File: config.mk
export PLATFORM = ihp-sg13g2
export DESIGN_NAME = bf_uart_bridge_flat
export DESIGN_NICKNAME = d
export VERILOG_FILES = /design/src/rtl/bf_uart_pkg.sv /design/src/rtl/bf_uart_bridge_if.sv /design/src/rtl/bf_fifo.sv /design/src/rtl/bf_uart_bridge.sv /design/src/flat_wrapper.sv
export SDC_FILE = /design/constraint.sdc
export NUM_CORES = 1
export LEC_CHECK = 0
export ABC_AREA = 0
export CAP_MARGIN = 20
export CORE_MARGIN = 24
export CORE_UTILIZATION = 55
export CTS_CLUSTER_DIAMETER = 150
export CTS_CLUSTER_SIZE = 6
export DETAILED_ROUTE_END_ITERATION = 8
export DONT_BUFFER_PORTS = 1
export PLACE_DENSITY = 0.8
export SYNTH_ARGS = -nofsm -noshare
export SYNTH_HDL_FRONTEND = slang
export SYNTH_SLANG_ARGS = --single-unit
File: constraint.sdc
create_clock -name clk -period 2.3 [get_ports clk]
set_clock_uncertainty 0.1 [all_clocks]
set_input_delay 0.46 -clock clk [delete_from_list [all_inputs] [get_ports clk]]
set_output_delay 0.46 -clock clk [all_outputs]
set_load 0.01 [all_outputs]
File: src/rtl/bf_uart_pkg.sv
// Shared constants and FSM encoding for the brainfuck-core UART bridge.
package bf_uart_pkg;

  localparam logic [7:0] BF_OP_COMMA    = 8'h2C;
  localparam logic [7:0] BF_OP_DOT      = 8'h2E;
  localparam int         UART_DATA_BITS = 8;

  // One encoding shared by the serialiser and the deserialiser.
  typedef enum logic [1:0] {
    IDLE  = 2'd0,
    START = 2'd1,
    DATA  = 2'd2,
    STOP  = 2'd3
  } uart_state_e;

endpackage

File: src/rtl/bf_uart_bridge_if.sv
// Parallel character interface between the brainfuck core and the UART bridge.
interface bf_uart_bridge_if;

  logic       sendingChar;
  logic [7:0] sendedChar;
  logic       core_ready;
  logic [7:0] core_instr;
  logic       receivingChar;
  logic [7:0] receivedChar;

  modport master (
    output sendingChar, sendedChar, core_ready, core_instr,
    input  receivingChar, receivedChar
  );

  modport slave (
    input  sendingChar, sendedChar, core_ready, core_instr,
    output receivingChar, receivedChar
  );

endinterface

File: src/rtl/bf_fifo.sv
// Synchronous first-word-fall-through byte FIFO, depth 2**AW.
module bf_fifo #(
  parameter int AW = 4
) (
  input  logic       clk,
  input  logic       reset,
  input  logic       push,
  input  logic [7:0] din,
  input  logic       pop,
  output logic [7:0] dout,
  output logic       empty,
  output logic       full
);

  localparam int DEPTH = 1 << AW;

  logic [7:0]    mem [DEPTH];
  logic [AW-1:0] wr_ptr;
  logic [AW-1:0] rd_ptr;
  logic [AW:0]   count;
  logic          do_pop;
  logic          do_push;

  assign empty   = (count == '0);
  assign full    = (count == (AW+1)'(DEPTH));
  assign do_pop  = pop && !empty;
  // A pop in the same cycle frees the slot, so a push into a full FIFO still lands.
  assign do_push = push && (!full || do_pop);
  assign dout    = mem[rd_ptr];

  // NOTE: sequential state uses non-blocking assignments so every flop sees pre-edge values.
  always_ff @(posedge clk) begin
    if (!reset) begin
      wr_ptr <= '0;
      rd_ptr <= '0;
      count  <= '0;
    end else begin
      if (do_push) wr_ptr <= wr_ptr + 1'b1;
      if (do_pop)  rd_ptr <= rd_ptr + 1'b1;
      case ({do_push, do_pop})
        2'b10:   count <= count + 1'b1;
        2'b01:   count <= count - 1'b1;
        default: count <= count;
      endcase
    end
  end

  // NOTE: storage is not reset; count guards every read, so stale contents are never visible.
  always_ff @(posedge clk) begin
    if (do_push) mem[wr_ptr] <= din;
  end

endmodule

File: src/rtl/bf_uart_bridge.sv
// UART 8N1 bridge for the brainfuck core's `.`/`,` character port.
// Define BF_UART_ECHO_EN to echo every accepted RX byte back out on uart_tx.
module bf_uart_bridge
  import bf_uart_pkg::*;
#(
  parameter int CLKS_PER_BIT = 434,
  parameter int FIFO_AW      = 4
) (
  input  logic             clk,
  input  logic             reset,
  bf_uart_bridge_if.slave  core,
  input  logic             uart_rx,
  output logic             uart_tx,
  output logic             tx_busy,
  output logic             tx_overflow,
  output logic             rx_overflow,
  output logic             rx_frame_err
);

  localparam int                CNT_W    = $clog2(CLKS_PER_BIT);
  localparam logic [CNT_W-1:0]  BIT_LAST  = CNT_W'(CLKS_PER_BIT - 1);
  localparam logic [CNT_W-1:0]  HALF_LAST = CNT_W'(CLKS_PER_BIT / 2 - 1);
  localparam logic [2:0]        LAST_BIT  = 3'(UART_DATA_BITS - 1);

  logic       tx_push, tx_pop, tx_empty, tx_full;
  logic [7:0] tx_din, tx_dout;
  logic       rx_push, rx_pop, rx_empty, rx_full;
  logic [7:0] rx_dout;
  logic       rx_accept, rx_drop, tx_drop, echo_lost, frame_err_set;

  bf_fifo #(.AW(FIFO_AW)) u_tx_fifo (
    .clk   (clk),
    .reset (reset),
    .push  (tx_push),
    .din   (tx_din),
    .pop   (tx_pop),
    .dout  (tx_dout),
    .empty (tx_empty),
    .full  (tx_full)
  );

  // ---------------------------------------------------------------- serialiser
  uart_state_e      tx_state, tx_state_d;
  logic [CNT_W-1:0] tx_cnt, tx_cnt_d;
  logic [2:0]       tx_bit, tx_bit_d;
  logic [7:0]       tx_data, tx_data_d;
  logic             tx_line;

  always_ff @(posedge clk) begin
    if (!reset) begin
      tx_state <= IDLE;
      tx_cnt   <= '0;
      tx_bit   <= '0;
      tx_data  <= '0;
      uart_tx  <= 1'b1;
    end else begin
      tx_state <= tx_state_d;
      tx_cnt   <= tx_cnt_d;
      tx_bit   <= tx_bit_d;
      tx_data  <= tx_data_d;
      uart_tx  <= tx_line;
    end
  end

  // NOTE: every always_comb output gets a default first so no latch is inferred.
  always_comb begin
    tx_state_d = tx_state;
    tx_cnt_d   = tx_cnt;
    tx_bit_d   = tx_bit;
    tx_data_d  = tx_data;
    tx_pop     = 1'b0;
    tx_line    = 1'b1;
    case (tx_state)
      IDLE: begin
        if (!tx_empty) begin
          tx_pop     = 1'b1;
          tx_data_d  = tx_dout;
          tx_cnt_d   = '0;
          tx_state_d = START;
        end
      end
      START: begin
        tx_line = 1'b0;
        if (tx_cnt == BIT_LAST) begin
          tx_cnt_d   = '0;
          tx_bit_d   = '0;
          tx_state_d = DATA;
        end else begin
          tx_cnt_d = tx_cnt + 1'b1;
        end
      end
      DATA: begin
        tx_line = tx_data[tx_bit];
        if (tx_cnt == BIT_LAST) begin
          tx_cnt_d = '0;
          if (tx_bit == LAST_BIT) tx_state_d = STOP;
          else                    tx_bit_d   = tx_bit + 3'd1;
        end else begin
          tx_cnt_d = tx_cnt + 1'b1;
        end
      end
      STOP: begin
        if (tx_cnt == BIT_LAST) begin
          tx_cnt_d   = '0;
          tx_state_d = IDLE;
        end else begin
          tx_cnt_d = tx_cnt + 1'b1;
        end
      end
      default: tx_state_d = IDLE;
    endcase
  end

  assign tx_busy = (tx_state != IDLE) || !tx_empty;

  // -------------------------------------------------------------- deserialiser
  logic             rx_meta, rx_sync;
  uart_state_e      rx_state, rx_state_d;
  logic [CNT_W-1:0] rx_cnt, rx_cnt_d;
  logic [2:0]       rx_bit, rx_bit_d;
  logic [7:0]       rx_shift, rx_shift_d;

  always_ff @(posedge clk) begin
    if (!reset) begin
      rx_meta  <= 1'b1;
      rx_sync  <= 1'b1;
      rx_state <= IDLE;
      rx_cnt   <= '0;
      rx_bit   <= '0;
      rx_shift <= '0;
    end else begin
      rx_meta  <= uart_rx;
      rx_sync  <= rx_meta;
      rx_state <= rx_state_d;
      rx_cnt   <= rx_cnt_d;
      rx_bit   <= rx_bit_d;
      rx_shift <= rx_shift_d;
    end
  end

  always_comb begin
    rx_state_d    = rx_state;
    rx_cnt_d      = rx_cnt;
    rx_bit_d      = rx_bit;
    rx_shift_d    = rx_shift;
    rx_push       = 1'b0;
    frame_err_set = 1'b0;
    case (rx_state)
      IDLE: begin
        if (!rx_sync) begin
          rx_cnt_d   = '0;
          rx_state_d = START;
        end
      end
      START: begin
        // Re-check at mid start bit; a line already high again was a glitch.
        if (rx_cnt == HALF_LAST) begin
          rx_cnt_d   = '0;
          rx_bit_d   = '0;
          rx_state_d = rx_sync ? IDLE : DATA;
        end else begin
          rx_cnt_d = rx_cnt + 1'b1;
        end
      end
      DATA: begin
        if (rx_cnt == BIT_LAST) begin
          rx_cnt_d   = '0;
          rx_shift_d = {rx_sync, rx_shift[7:1]};
          if (rx_bit == LAST_BIT) rx_state_d = STOP;
          else                    rx_bit_d   = rx_bit + 3'd1;
        end else begin
          rx_cnt_d = rx_cnt + 1'b1;
        end
      end
      STOP: begin
        if (rx_cnt == BIT_LAST) begin
          rx_cnt_d      = '0;
          rx_state_d    = IDLE;
          rx_push       = rx_sync;
          frame_err_set = !rx_sync;
        end else begin
          rx_cnt_d = rx_cnt + 1'b1;
        end
      end
      default: rx_state_d = IDLE;
    endcase
  end

  bf_fifo #(.AW(FIFO_AW)) u_rx_fifo (
    .clk   (clk),
    .reset (reset),
    .push  (rx_push),
    .din   (rx_shift),
    .pop   (rx_pop),
    .dout  (rx_dout),
    .empty (rx_empty),
    .full  (rx_full)
  );

  assign rx_pop    = !rx_empty && core.core_ready && (core.core_instr == BF_OP_COMMA);
  assign rx_accept = rx_push && (!rx_full || rx_pop);
  assign rx_drop   = rx_push && !rx_accept;

  assign core.receivingChar = !rx_empty;
  assign core.receivedChar  = rx_empty ? 8'h00 : rx_dout;

  // ---------------------------------------------------------------- TX source
`ifdef BF_UART_ECHO_EN
  // The core byte has priority; a colliding echo is lost and flagged.
  assign tx_push   = core.sendingChar || rx_accept;
  assign tx_din    = core.sendingChar ? core.sendedChar : rx_shift;
  assign echo_lost = rx_accept && core.sendingChar;
`else
  assign tx_push   = core.sendingChar;
  assign tx_din    = core.sendedChar;
  assign echo_lost = 1'b0;
`endif

  assign tx_drop = tx_push && tx_full && !tx_pop;

  always_ff @(posedge clk) begin
    if (!reset) begin
      tx_overflow  <= 1'b0;
      rx_overflow  <= 1'b0;
      rx_frame_err <= 1'b0;
    end else begin
      if (tx_drop || echo_lost) tx_overflow  <= 1'b1;
      if (rx_drop)              rx_overflow  <= 1'b1;
      if (frame_err_set)        rx_frame_err <= 1'b1;
    end
  end

endmodule
File: src/flat_wrapper.sv
// flat-port wrapper written by rule: the top's interface ports become plain ports
module bf_uart_bridge_flat import bf_uart_pkg::*;
#(
  parameter int CLKS_PER_BIT = 434,
  parameter int FIFO_AW      = 4
)
  (clk, reset, uart_rx, uart_tx, tx_busy, tx_overflow, rx_overflow, rx_frame_err, core_sendingChar, core_sendedChar, core_core_ready, core_core_instr, core_receivingChar, core_receivedChar);
  bf_uart_bridge_if core_i ();
  input  logic clk;
  input  logic reset;
  input  logic uart_rx;
  output logic uart_tx;
  output logic tx_busy;
  output logic tx_overflow;
  output logic rx_overflow;
  output logic rx_frame_err;
  input wire logic [$bits(core_i.sendingChar)-1:0] core_sendingChar;
  input wire logic [$bits(core_i.sendedChar)-1:0] core_sendedChar;
  input wire logic [$bits(core_i.core_ready)-1:0] core_core_ready;
  input wire logic [$bits(core_i.core_instr)-1:0] core_core_instr;
  output wire logic [$bits(core_i.receivingChar)-1:0] core_receivingChar;
  output wire logic [$bits(core_i.receivedChar)-1:0] core_receivedChar;
  assign core_i.sendingChar = core_sendingChar;
  assign core_i.sendedChar = core_sendedChar;
  assign core_i.core_ready = core_core_ready;
  assign core_i.core_instr = core_core_instr;
  assign core_receivingChar = core_i.receivingChar;
  assign core_receivedChar = core_i.receivedChar;
  bf_uart_bridge #(.CLKS_PER_BIT(CLKS_PER_BIT), .FIFO_AW(FIFO_AW)) u_core (.clk(clk), .reset(reset), .core(core_i), .uart_rx(uart_rx), .uart_tx(uart_tx), .tx_busy(tx_busy), .tx_overflow(tx_overflow), .rx_overflow(rx_overflow), .rx_frame_err(rx_frame_err));
endmodule
Word level (Yosys, flattened, before mapping)
Memory sizes are Yosys's and may differ from the RTL's. A register that Yosys moved wholly into a read port is not among the register bits.
Cells that the tools add are included.

word-level totals
  input port bits = 21
  word-level logic and storage cells = 150
  memories kept = 2
  output and inout bits = 14
  bits in writable memories = 256
  bits in registers = 68

operators by class
  reduce and logical (&&, ||, !) cells = 39
  $add $sub $neg = 12
  muxes and demuxes = 46
  $lt $le $gt $ge = 1
  eq/ne operators = 30
  bitwise logic cells = 1

memory list
  name                  depth  width  rd ports  clocked after memory_dff  wr ports  RTL line       text
  u_core.u_rx_fifo.mem  16     8      1         1                         1         bf_fifo.sv:17  logic [7:0] mem [DEPTH];
  u_core.u_tx_fifo.mem  16     8      1         1                         1         bf_fifo.sv:17

operators by type and width
  kind                                                                      number
  9-bit 2-to-1 mux                                                          5
  9-bit one-hot mux with 3 select lines                                     1
  2-bit 2-to-1 mux                                                          11
  5-bit one-hot mux with 2 select lines                                     2
  9-bit by 1-bit adder with 9-bit output (second input constant)            2
  9-bit == test (second input constant)                                     2
  3-bit 2-to-1 mux                                                          6
  9-bit one-hot mux with 2 select lines                                     1
  4-bit by 1-bit adder with 4-bit output (second input constant)            4
  2-bit by 1-bit inequality test with 1-bit output (second input constant)  8
  2-bit one-hot mux with 4 select lines                                     2
  2-bit == test (second input constant)                                     6
  3-bit one-hot mux with 2 select lines                                     2
  1-bit 2-to-1 mux                                                          11
  5-bit by 1-bit adder with 5-bit output (second input constant)            2
  5-bit == test (second input constant)                                     2
  1-bit logical AND                                                         10
  5-bit zero test                                                           2
  5-bit AND reduction                                                       2
  2-bit nonzero test                                                        5
  5-bit by 1-bit subtractor with 5-bit output (second input constant)       2
  9-bit by 8-bit == test with 1-bit output (second input constant)          1
  2-bit by 1-bit == test with 1-bit output (second input constant)          4
  8-bit by 6-bit == test with 1-bit output (second input constant)          1
  16 further kinds                                                          35

Logic depth before layout (Yosys ltp)
Gate-level depths: netlist (run 1).

  depth in word-level cells = 9
  depth in mapped cells = 10
  gate-level depth less buffers = 6

Modules after synthesis
From an unflattened synthesis (run 1), not the netlist that was laid out.

second synthesis, totals
  cell total of the unflattened synthesis = 1235
  area total of the unflattened synthesis = 30187.7 µm²

by module, submodules not included
  module          instances  area an instance (µm²)  sequential area each (µm²)  cells each
  bf_fifo         2          12640.8                 7103.4                      466
  bf_uart_bridge  1          4906.1                  2449.4                      303

Worst setup path after synthesis (run 1)
OpenSTA, ideal clock, no wires.

  path type = input-to-reg
  start point = input port core_core_instr[6]
  end point = memory u_core.u_rx_fifo.mem[5][0]
  cell stages on the path = 9
  buffers on the path = 3
  setup time = 0.122 ns
  slack = 0.547 ns
  arrival = 1.531 ns
  data required time = 2.078 ns
  path through = nor4_2 -> nand4_1 -> and3_1 -> buf_4 -> or4_1 -> buf_4 -> nor2_2 -> buf_8 -> mux2_1

on the way
  cells in the longest elaborated chain, start to end = 7

ends and longest elaborated chain
  element                                   RTL line               text
  start, declared                           flat_wrapper.sv:20     input wire logic [$bits(core_i.core_instr)-1:0] core_core_instr;
  8-bit by 6-bit == test with 1-bit output  bf_uart_bridge.sv:200  assign rx_pop = !rx_empty && core.core_ready && (core.core_instr == BF_OP_COMMA);
  1-bit logical AND                         bf_uart_bridge.sv:200
  1-bit logical AND                         bf_fifo.sv:26          assign do_pop = pop && !empty;
  1-bit logical OR                          bf_fifo.sv:28          assign do_push = push && (!full || do_pop);
  1-bit logical AND                         bf_fifo.sv:28
  1-bit 2-to-1 mux                          bf_fifo.sv:50          if (do_push) mem[wr_ptr] <= din;
  1-bit 2-to-1 mux (not written as such)    bf_fifo.sv:50
  end, declared                             bf_fifo.sv:17

Every way passes these cells.

==> flow_results.org, run 1 <==
** Routing
- DRC marker count from the first detailed-route iteration :: 360
- The detail route stage leaves a number of antenna-violating nets equal to 0.
- Wirelength, routed :: 46200 um
- Summing over every cut layer, the via total after detailed routing is 9435.
- The pre-antenna-repair detailed-routing pass consisted of 7 iterations.
- DR WL/cell :: 29.4 um
- Using the TritonRoute via totals, the vias-per-cell ratio works out to 6.01.
- In the routed design, unresolved DRC markers number 0.

** Worst setup path
- Walking the worst path, the cells encountered are buf_1, mux4_1, mux2_1, a21oi_1, nor2_1.
- Delay of the slowest cell on the worst path :: 0.31 ns
- By startpoint and endpoint, the worst setup path is classified as reg2out.
- For the worst setup path, the data required time is 1.74 ns.
- Nature of the critical path startpoint :: register
- Critical Path Sink Type :: output pin
- CP Max Fanout :: 7
- Cell with the biggest individual delay on the critical path :: sg13g2_dfrbpq_1
- Data arrival time of the critical path :: 1.57 ns

** Clock tree
- Insertion delay of the later-clocked pin in the worst-skew pair :: 0.33 ns
- The tree is rooted in a sg13g2_buf_8.
- Clock slew seen by the registers of the worst setup and hold paths :: 0.02 ns
- Inserted Clock Buffers :: 65
- Number of H-tree levels :: 3
- For this design, the sink count on the clock tree is 336.
- TritonCTS built the clock tree.
- Maximum buffer depth of the clock tree :: 3

** Final layout
- In the final design database the tool counted 1593 nets.
- Antenna diode count :: 0
- Register cell area after layout :: 16500 sq um
- After filler insertion, the fill cell instance count of the layout stands at 2249.
- Area of the multi-input gates :: 11400 sq um
- In the final layout, the share of cells above drive strength 1 is 6.75%.
- The area growth from synthesis to layout is 16.1%.

** Logic synthesis
- Share of synthesized area occupied by flip-flops and latches :: 56.3%
- Top cells by instance count after synthesis :: sg13g2_dfrbpq_1 (336), sg13g2_mux2_1 (273), sg13g2_nor2_1 (89)
- Of all cell types, the one taking the most synthesized area is sg13g2_dfrbpq_1.
- In this run the biggest area consumer among cell types represents 56.3% of the synthesized area.
- Top cells by area in the synthesized netlist :: sg13g2_dfrbpq_1 (56%), sg13g2_mux2_1 (17%), sg13g2_mux4_1 (9.4%), sg13g2_nor2_1 (2.2%), sg13g2_buf_1 (1.9%)
- Dividing the synthesized area by the synthesized cell count gives 24.1 sq um.
- Post-synthesis cell type count :: 33
- For this run, the number of Yosys warnings is 1.
- Synthesis inferred 336 register bits.
- Post-synthesis instance area :: 29200 sq um
- Gate count of the mapped netlist :: 1211
- The most used flip-flop cell after synthesis is sg13g2_dfrbpq_1.
- In the post-synthesis netlist, the cell with the most instances is sg13g2_dfrbpq_1.

** Floorplanning
- Boundary pin count :: 35
- Die Height :: 279 um
- Well-tap cell count :: 0
- Core region area :: 52300 sq um
- The die covers 77600 sq um.
- Cell Rows :: 60
- Initial Utilization :: 55.9%
- The floorplan step set the die width to 279 um.

** STA
- Final TNS setup :: 0 ns
- The total count of hold-check failures in the final report was 0.
- Slew Limit Headroom :: 73.4%
- Share of the clock period used by the worst path :: 92.4%
- Setup repair after global routing left no endpoint under its margin.
- Number of max-fanout violations in the final report :: 0
- The clock period could shrink to 2.13 ns.
- Derived from the worst setup path, the maximum achievable clock frequency is 470 MHz.
- Final-report setup violation count :: 0
- Worst hold margin :: 0.115 ns
- The final count of pins violating max slew is 0.
- For the pin with the worst max-slew slack, the measured transition is 0.668 ns.

** Global routing
- Largest net degree at the start of global routing :: 26
- Total routing usage reported by global routing :: 7.80%
- Global routing finished with a remaining overflow of 0.
- The first global-routing pass estimated 71900 um of wire.
- The initial antenna violation count was 0.
- Via count of the first global-routing pass :: 10.3k

** Outcome
- The run finished with clean final reports.

** Power
- Leakage power :: 1390 nW
- Total design power :: 15.4 mW
- VDD sags by at most 8820 uV.
- In this run the power density over the cells is 455 nW/um^2.

** Job
- Across the run, the number of max-cap violations was 0.

** Worst hold path
- Path class of the lowest-slack min-delay path :: in2reg

** Placement
- Count of buffers from port buffering :: 0
- Routability-driven placement finished with a final weighted congestion of 0.490.
- Dpl hpwl :: 33600 um
==> where the power goes <==
part	total (mW)	switching, mW	internal, mW
clock	5.58	1.79	3.79
sequential	8.59	0.182	8.41
combinational	1.27	0.570	0.698
total	15.4	2.54	12.9
==> what timing repair did <==
item / 4_1_cts / 5_1_grt
hold buffers: 0 / 0
resized for setup: 0 / 2
setup endpoints to repair: 0 / 6
setup buffers: 0 / 0
==> state kept, by name, summed over array words and instances (netlist names), named ones only <==
signal / flops
u_core.tx_state: 2
u_core.rx_bit: 3
u_core.u_tx_fifo.mem: 128
u_core.tx_cnt: 9
u_core.u_rx_fifo.mem: 128
u_core.rx_overflow: 1
u_core.rx_state: 2
u_core.uart_tx: 1
u_core.rx_frame_err: 1
u_core.u_rx_fifo.wr_ptr: 4
u_core.u_rx_fifo.rd_ptr: 4
u_core.u_tx_fifo.count: 5
u_core.tx_data: 8
u_core.rx_cnt: 9
u_core.u_tx_fifo.rd_ptr: 4
u_core.rx_meta: 1
u_core.u_rx_fifo.count: 5
u_core.tx_overflow: 1
u_core.rx_shift: 8
u_core.u_tx_fifo.wr_ptr: 4
u_core.tx_bit: 3
u_core.rx_sync: 1
==> metrics by stage <==
stage	instances	utilization [%]	worst slack [ns]	area, sq um
2_1_floorplan	1546	-	0.547	31700
3_3_place_gp	1505	59.6	0.121	31200
3_5_place_dp	1505	59.6	0.0753	31200
4_1_cts	1570	64.9	0.0985	33900
5_1_grt	1570	64.9	0.0339	33900
6_report	1570	64.9	0.174	33900
==> final timing paths <==
| check | depth (start not counted) | slack, ns | startpoint | to |
|---|---|---|---|---|
| setup / recovery | 5 | 0.17 | register | core_receivedChar[1] |
| hold / removal | 1 | 0.12 | reset | u_core.uart_tx$_SDFF_PN1_ |
| setup reg to reg | 8 | 0.18 | u_core.rx_cnt[5]$_SDFFE_PN0P_ | u_core.u_rx_fifo.mem[10][6]$_DFFE_PP_ |
| hold reg to reg | 1 | 0.17 | u_core.rx_meta$_SDFF_PN1_ | u_core.rx_sync$_SDFF_PN1_ |
==> layer usage <==
metal	wire length, um	part of all wire, %	vias up	GRT usage [%]
Metal1	-	-	5048	-
Metal2	24200	52	4276	18.3
Metal3	21400	46	109	13.4
Metal4	499	1.1	2	0
Metal5	4	0.0087	-	0
==> layout make-up <==
| class | instances | share of cell area [%] |
|---|---|---|
| multi-input combinational | 721 | 33.6 |
| clock buffer | 65 | 8.11 |
| sequential | 336 | 48.5 |
| timing repair buffer | 90 | 2.22 |
| tie | 336 | 7.19 |
| inverter | 22 | 0.353 |
==> kinds of logic after synthesis <==
group	share of synthesized area [%]
AND/OR/NAND/NOR	8.26
AO/OA/AOI/OAI	2.86
other	0.0248
XOR/XNOR	1.54
buffers and inverters	4.66
multiplexers	26.3
flip-flops	56.3
==> cell usage in the layout, fill, tap and decap left out, drive strengths merged <==
cell / synthesis / routed
mux4: 72 / 72
nand2: 29 / 29
xnor2: 15 / 15
mux2: 273 / 273
xor2: 16 / 16
a21oi: 40 / 40
inv: 22 / 22
tiehi: 1 / 336
a21o: 4 / 4
or4: 4 / 4
nand2b: 9 / 9
nor3: 17 / 17
nor2: 94 / 94
and3: 8 / 8
or2: 6 / 6
buf: 131 / 155
a22oi: 24 / 24
nor4: 19 / 19
nand4: 13 / 13
and4: 3 / 3
nand3: 19 / 19
dfrbpq: 336 / 336
nor2b: 16 / 16
or3: 3 / 3
o21ai: 18 / 18
and2: 19 / 19
==> critical path, delay by kind of cell, from the launching register on <==
| family | cells | cell delay [ns] |
|---|---|---|
| buffers and inverters | 1 | 0.28 |
| muxes | 2 | 0.41 |
| and+or+nand+nor | 1 | 0.11 |
| DFF | 1 | 0.31 |
| AOI/OAI and AO/OA | 1 | 0.14 |
Note: power is estimated with default switching activity, not from simulation.
==> run 2, diff against run 1 <==
--- a/config.mk
+++ b/config.mk
@@ -9,2 +9,4 @@
 export CAP_MARGIN = 20
+export CELL_PAD_IN_SITES_DETAIL_PLACEMENT = 1
+export CELL_PAD_IN_SITES_GLOBAL_PLACEMENT = 1
 export CORE_MARGIN = 24
@@ -15,3 +17,4 @@
 export DONT_BUFFER_PORTS = 1
-export PLACE_DENSITY = 0.8
+export GPL_TIMING_DRIVEN = 0
+export PLACE_DENSITY = 0.9
 export SYNTH_ARGS = -nofsm -noshare
--- a/constraint.sdc
+++ b/constraint.sdc
@@ -4,2 +4,2 @@
 set_output_delay 0.46 -clock clk [all_outputs]
-set_load 0.01 [all_outputs]
+set_load 0.005 [all_outputs]
==> run 2 against run 1 <==
  * Hold slack better by 0.017 ns
  * Clock-buffer cell count unchanged
  * Non-clock buffer count up 101
  * First-iteration DRC count up 24%
  * Critical path depth up 7
  * Sequential share of layout area down 1.3 points
  * Die area unchanged
  * Register-to-register slack worse by 0.04 ns
  * Largest power group unchanged
  * Sequential power down 0.5%
  * Fmax down 1.7%
  * Highest routed layer is now Metal4
  * Combinational power up 21%
  * Total power up 2.1%
  * Largest cell class unchanged
  * Critical endpoint is now u_core.u_tx_fifo.mem[7][6]$_DFFE_PP_
==> flow_results.org, run 2 (synthesized netlist as in run 1, its figures left out) <==
** Clock tree
- Hold buffer count at CTS :: 0
- CTS placed an instance of sg13g2_buf_8 at the clock tree root.
- The H-tree was split into 3 levels.
- Clock slew seen by the registers of the worst setup and hold paths :: 0.02 ns
- TritonCTS built the clock tree.
- In this run, CTS created clock tree buffers numbering 65.
- For the worst-skew pair, the clock arrives at the later sink with an insertion delay of 0.34 ns.
- The clock passes through at most 3 buffers.
- The tree built by TritonCTS fans out to 336 sinks.

** STA
- Setup slack closes at 0.137 ns.
- Count of final max-slew check failures :: 0
- Slew Limit Headroom :: 81.6%
- Dividing the final minimum period by the clock period gives 94.1%.
- Setup repair after global routing left no endpoint under its margin.
- Maximum operating frequency :: 462 MHz
- Number of max-fanout violations in the final report :: 0
- At the pin with the least slew margin, the transition time is 0.462 ns.
- Adding up every negative setup slack in the final design gives 0 ns.
- Final min period :: 2.16 ns
- Final-report setup violation count :: 0
- The total count of hold-check failures in the final report was 0.

** Worst setup path
- Cell with the biggest individual delay on the critical path :: sg13g2_buf_1
- Cells along the critical path :: buf_4, buf_1, or2_1, buf_4, buf_1, nand3_1, nand4_1, buf_2, nor2_1, buf_2, buf_1, mux2_1
- Number of buffer and inverter stages on the critical path :: 7
- Critical Path Sink Type :: register
- For the worst setup path, the data required time is 2.41 ns.
- The cell that appears most often on the critical path is sg13g2_buf_1.
- Delay of the slowest cell on the worst path :: 0.26 ns
- STA classifies the critical path startpoint as a register.
- Path type of the worst setup path :: reg2reg
- Top Family by Delay on Critical Path :: buffers and inverters
- CP Max Fanout :: 8
- Data arrival time of the critical path :: 2.27 ns

** Floorplanning
- Die Height :: 279 um
- In this run the standard cell core region covers 52300 sq um.
- For this floorplan the total number of well-tap instances is 0.
- Boundary pin count :: 35
- For this configuration, the core starts out at a cell density of 55.9%.
- After floorplanning, the core was divided into 60 placement rows.
- Die Area :: 77600 sq um
- Width of the die :: 279 um

** Final layout
- Largest registers ranked by flip-flop count :: u_core.u_rx_fifo.mem (128), u_core.u_tx_fifo.mem (128)
- Leading cell type in the layout, fill and taps excluded :: sg13g2_tiehi
- Nets :: 1694
- The layout has 2839 filler cells.
- Area of the multi-input gates :: 11400 sq um
- The area growth from synthesis to layout is 19.4%.
- Cells with a size suffix above 1 make up 9.04% of the layout.
- Most used cells in the layout excluding fill and tap cells :: sg13g2_tiehi (336), sg13g2_dfrbpq_1 (335), sg13g2_mux2_1 (273)
- Register cell area after layout :: 16500 sq um
- The number of antenna diodes in the final layout is 0.

** Routing
- The detailed router placed 10.5k vias in this run.
- After detailed routing, the number of vias per cell comes to 6.30.
- Dividing the detail-routed wire length by the instance count gives 37.2 um.
- The count of nets left with antenna violations once routing finished came out at 0.
- The first detailed-routing pass ran for 4 iterations.
- DRC marker count from the first detailed-route iteration :: 445
- Wirelength, routed :: 62200 um
- For this run, design rule violations remaining after detail routing come to 0.

** Global routing
- Global routing usage on Metal2 :: 27.3%
- The first global-routing pass estimated 93000 um of wire.
- Total routing usage reported by global routing :: 10.5%
- Global routing consumed, on the Metal4 layer, 0.467% of the routing resources.
- For this run, global-route usage on Metal3 was measured as 15.5%.
- For this run the aggregate overflow at the end of global routing stands at 0.
- Largest net degree at the start of global routing :: 9
- In this run the most used layer during global routing was Metal2.
- The initial antenna violation count was 0.
- Via count of the first global-routing pass :: 11.4k

** Power
- Peak ir drop on the vdd network :: 5370 uV
- For this design the ratio of total power to cell area is 452 nW/um^2.
- The analysis attributes to cell leakage a power of 1150 nW.

** Worst hold path
- Path class of the lowest-slack min-delay path :: in2reg

** Placement
- Count of buffers from port buffering :: 0
- Placer's final routability congestion estimate :: 0.503
- The HPWL after detailed placement is 40600 um.
- Timing analysis after detailed placement gives a worst setup slack of 0.00626 ns.

** Outcome
- Run status :: finished clean

** Job
- Max-cap check violation count :: 0
## run 2: repair_timing
| item | in CTS | in global routing |
|---|---|---|
| pin swaps | 0 | 1 |
| setup buffers | 0 | 1 |
| endpoints found under the setup margin | 8 | 15 |
| resized for setup | 10 | 4 |
## run 2: worst register-to-register path, delay by kind of cell, from the launching register on
kind / cells / stage delay (ns)
buffers and inverters: 7 / 0.97
DFF: 1 / 0.17
muxes: 1 / 0.24
and+or+nand+nor: 4 / 0.55
## run 2: routing by layer
layer	routed length [um]	vias to the layer above
Metal2	35100	5083
Metal3	25500	186
Metal5	0	-
Metal1	-	5250
Metal4	1680	0
## run 2: area by class of cell
| type | instances | area share (%) |
|---|---|---|
| multi-input cells | 721 | 32.7 |
| flip-flops and latches | 336 | 47.2 |
| clock buffers | 65 | 7.89 |
| repair buffers | 61 | 1.38 |
| tie cells | 336 | 6.99 |
| inverters | 22 | 0.343 |
| plain buffers | 130 | 3.54 |
## run 2: final timing paths
kind,from,slack (ns),end,cells after the start
setup / recovery,u_core.tx_state[1]$_SDFFE_PN0P_,0.14,u_core.u_tx_fifo.mem[7][6]$_DFFE_PP_,12
hold / removal,uart_rx,0.13,u_core.rx_meta$_SDFF_PN1_,1
setup reg to reg,u_core.tx_state[1]$_SDFFE_PN0P_,0.14,u_core.u_tx_fifo.mem[7][6]$_DFFE_PP_,12
hold reg to reg,u_core.rx_meta$_SDFF_PN1_,0.17,u_core.rx_sync$_SDFF_PN1_,1
## run 2: metrics by stage
stage / hold WS [ns] / utilization (%) / power (mW) / area [sq um] / std cells
after floorplan: 0.153 / - / 9.69 / 31700 / 1546
after global placement: 0.158 / 60.6 / 9.97 / 31700 / 1546
after detailed placement: 0.166 / 61.4 / 10.1 / 32100 / 1606
after CTS: 0.0953 / 66.7 / 15.8 / 34900 / 1670
after global routing: 0.0944 / 66.8 / 16.1 / 34900 / 1671
final: 0.132 / 66.8 / 15.8 / 34900 / 1671
## run 2: report_power, final
group | switching, mW | internal [mW]
registers | 0.145 | 8.41
clock network | 1.88 | 3.79
logic | 0.783 | 0.755
==> run 3, diff against run 2 <==
Clock period 2.3 ns to 2.8 ns, I/O delays scaled along.
==> run 3 against run 2 <==
  * Die area stayed put
  * Sequential cell count unchanged
  * Global-route usage is essentially flat
  * Combinational power shrank 18%
  * Sequential power decreased by 18%
  * Worst setup slack improved by 0.023 ns
  * Highest routed layer is now Metal5
==> flow_results.org, run 3 (synthesized netlist as in run 1, its figures left out) <==
** Routing
- Summed over all nets, wire length on Metal3 after detailed routing comes to 25600 um.
- The first detailed-routing pass took 4 iterations.
- Post-detailed-route via-to-cell ratio :: 6.31
- DRC marker count from the first detailed-route iteration :: 496
- DR WL/cell :: 37.2 um
- Post-route DRC :: 0
- Wire segments on Metal4 add up to 1620 um in the final route.
- The routed layout has 10.5k vias.
- DRT Metal2 WL :: 35000 um
- The final layout contains routed wiring with a total length of 62200 um.
- Antenna-violating nets left :: 0

** Placement
- Prior to clock tree synthesis, the placed netlist has a worst setup slack of 0.406 ns.
- Input and output buffers added on the ports amount to 0.
- Placed Instances :: 1606
- The congestion estimate from routability-driven global placement came to 0.503.
- Detailed placement finished with a half-perimeter wire length of 40600 um.
- Post-place instance area :: 32100 sq um

** Floorplanning
- After floorplanning, the core was sized to cover 52300 sq um.
- The initialized floorplan defines 60 standard-cell rows.
- Die Height :: 279 um
- For this floorplan the total number of well-tap instances is 0.
- Boundary pin count :: 35
- In this run the horizontal extent of the chip is 279 um.
- Initial Utilization :: 55.9%
- Die Area :: 77600 sq um

** Global routing
- Via count of the first global-routing pass :: 11.5k
- Wire length of the first global-routing pass :: 92900 um
- Total routing usage reported by global routing :: 10.5%
- The initial antenna violation count was 0.
- The total overflow left after global routing is 0.
- Largest net degree at the start of global routing :: 9

** Worst setup path
- The number of cells on the worst reg-to-reg path is 9.
- Cell with the biggest individual delay on the critical path :: sg13g2_buf_1
- In this run the critical register-to-register path is captured at u_core.tx_data[5]$_SDFFE_PN0P_.
- Together, buffers and inverters on the worst path number 3.
- On the worst path, the slowest cell contributes a delay of 0.37 ns.
- Nature of the critical path startpoint :: register
- Cells along the critical path :: buf_1, buf_2, buf_1, mux4_1, mux4_1, nor2b_1
- The setup path with the least slack is of type reg2out.
- Critical Path Sink Type :: output pin
- The startpoint identified for the worst register-to-register timing path is u_core.u_tx_fifo.rd_ptr[0]$_SDFFE_PN0P_.
- FF-to-FF setup slack :: 0.49 ns
- Broken down by cell family, the worst path's largest delay share belongs to buffers and inverters.
- Data on the critical path is required at its endpoint by 2.14 ns.
- Number of cells on the critical path :: 6
- Data on the critical path arrives at its endpoint at 1.98 ns.
- Along the worst path, the maximum fanout reaches 8.

** STA
- Final TNS setup :: 0 ns
- Final critical-path setup slack :: 0.160 ns
- At the pin with the least slew margin, the transition time is 0.496 ns.
- The max-fanout violation count was 0.
- Share of the clock period used by the worst path :: 94.3%
- Timing would allow up to 379 MHz.
- The final count of pins violating max slew was 0.
- Setup repair after global routing missed its margin :: no
- The total count of hold-check failures in the final report was 0.
- Worst hold margin :: 0.169 ns
- Final min period :: 2.64 ns
- Setup violations remaining at the end of the flow were counted as 0.
- Slew Limit Headroom :: 80.2%

** Clock tree
- The tree is rooted in a sg13g2_buf_8.
- Clock tree synthesis found a total of 336 sinks.
- Number of setup buffers added after CTS :: 0
- The clock reaches the later pin of the worst-skew pair after 0.34 ns.
- In this run the deepest clock path goes through 3 buffers.
- In this run the number of H-tree levels came out at 3.
- The number of hold buffers added after CTS was 0.
- Clock slew seen by the registers of the worst setup and hold paths :: 0.03 ns
- Inserted Clock Buffers :: 65
- TritonCTS built the clock tree.

** Worst hold path
- Path class of the lowest-slack min-delay path :: reg2reg
- Hold path cells :: 1
- Hold Crit Start :: u_core.rx_meta$_SDFF_PN1_
- The path with the worst hold slack has its endpoint at u_core.rx_sync$_SDFF_PN1_.

** Power
- Across the VDD grid, the largest voltage drop is 4400 uV.
- Leakage power :: 1150 nW
- Summing internal, switching and leakage power gives 12.9 mW.
- For this design the ratio of total power to cell area is 371 nW/um^2.

** Final layout
- Area growth from synthesis to layout :: 19.2%
- Post-route core utilization :: 66.7%
- Nets :: 1694
- In the final layout, the share of cells above drive strength 1 is 8.50%.
- After filler insertion, the fill cell instance count of the layout stands at 2840.
- Summing all multi-input logic gate instances after layout gives 11400 sq um.
- Post-route insts no fill :: 1671
- Most used cells in the layout excluding fill and tap cells :: sg13g2_dfrbpq_1 (336), sg13g2_tiehi (336), sg13g2_mux2_1 (273)
- Antenna diode count :: 0
- Across the whole layout, storage elements account for 16500 sq um.
- Summing all non-filler instances in the final layout gives an area of 34800 sq um.
- The largest registers in the layout are u_core.u_rx_fifo.mem (128), u_core.u_tx_fifo.mem (128).

** Outcome
- The run finished with clean final reports.

** Job
- Across the run, the number of max-cap violations was 0.
==> run 3: cell types whose count changed in the layout (fill, tap and decap cells not counted) <==
| cell | delta |
|---|---|
| sg13g2_buf_1 | +8 |
| sg13g2_dfrbpq_1 | +1 |
| sg13g2_buf_2 | -4 |
| sg13g2_buf_4 | -4 |
| sg13g2_dfrbpq_2 | -1 |
==> run 3: repair_timing <==
item,in CTS,in global routing
gates resized for setup,0,1
hold endpoints to repair,0,0
endpoints found under the setup margin,0,1
==> run 3: layer usage <==
layer | vias up | track usage, % | share of wire, %
Metal1 | 5250 | - | -
Metal2 | 5093 | 27.4 | 56
Metal3 | 197 | 15.5 | 41
Metal4 | 2 | 0.400 | 2.6
Metal5 | - | 0 | 0.011
==> run 3: layout make-up <==
cell class | count | area share (%)
multi-input cells | 721 | 32.7
clock buffers | 65 | 7.90
tie cells | 336 | 7.00
inverters | 22 | 0.344
repair buffers | 60 | 1.25
plain buffers | 131 | 3.56
flip-flops and latches | 336 | 47.2
==> run 3: worst register-to-register path, stage by stage, from the launching register on <==
cell             delay, ns
sg13g2_dfrbpq_1       0.17
sg13g2_buf_2          0.09
sg13g2_buf_1          0.30
sg13g2_buf_2          0.23
sg13g2_buf_1          0.42
sg13g2_mux4_1         0.36
sg13g2_a22oi_1        0.13
sg13g2_a21oi_1        0.18
sg13g2_a21oi_1        0.13
sg13g2_nor2_1         0.06
==> run 3: worst max path at each step <==
stage | start | end | slack (ns)
after detailed placement | core_core_instr[6] | u_core.u_rx_fifo.mem[4][7]$_DFFE_PP_ | 0.41
after floorplan | core_core_instr[6] | u_core.u_rx_fifo.mem[5][0]$_DFFE_PP_ | 0.95
final | register | core_receivedChar[2] | 0.16
after global routing | register | core_receivedChar[4] | 0.04
after CTS | register | core_receivedChar[4] | 0.05
after global placement | core_core_instr[6] | u_core.u_rx_fifo.mem[4][7]$_DFFE_PP_ | 0.77
==> run 3: report_power, final <==
part / internal (mW) / switching (mW)
sequential: 6.91 / 0.118
combinational: 0.621 / 0.641
clock: 3.12 / 1.54
total: 10.6 / 2.30
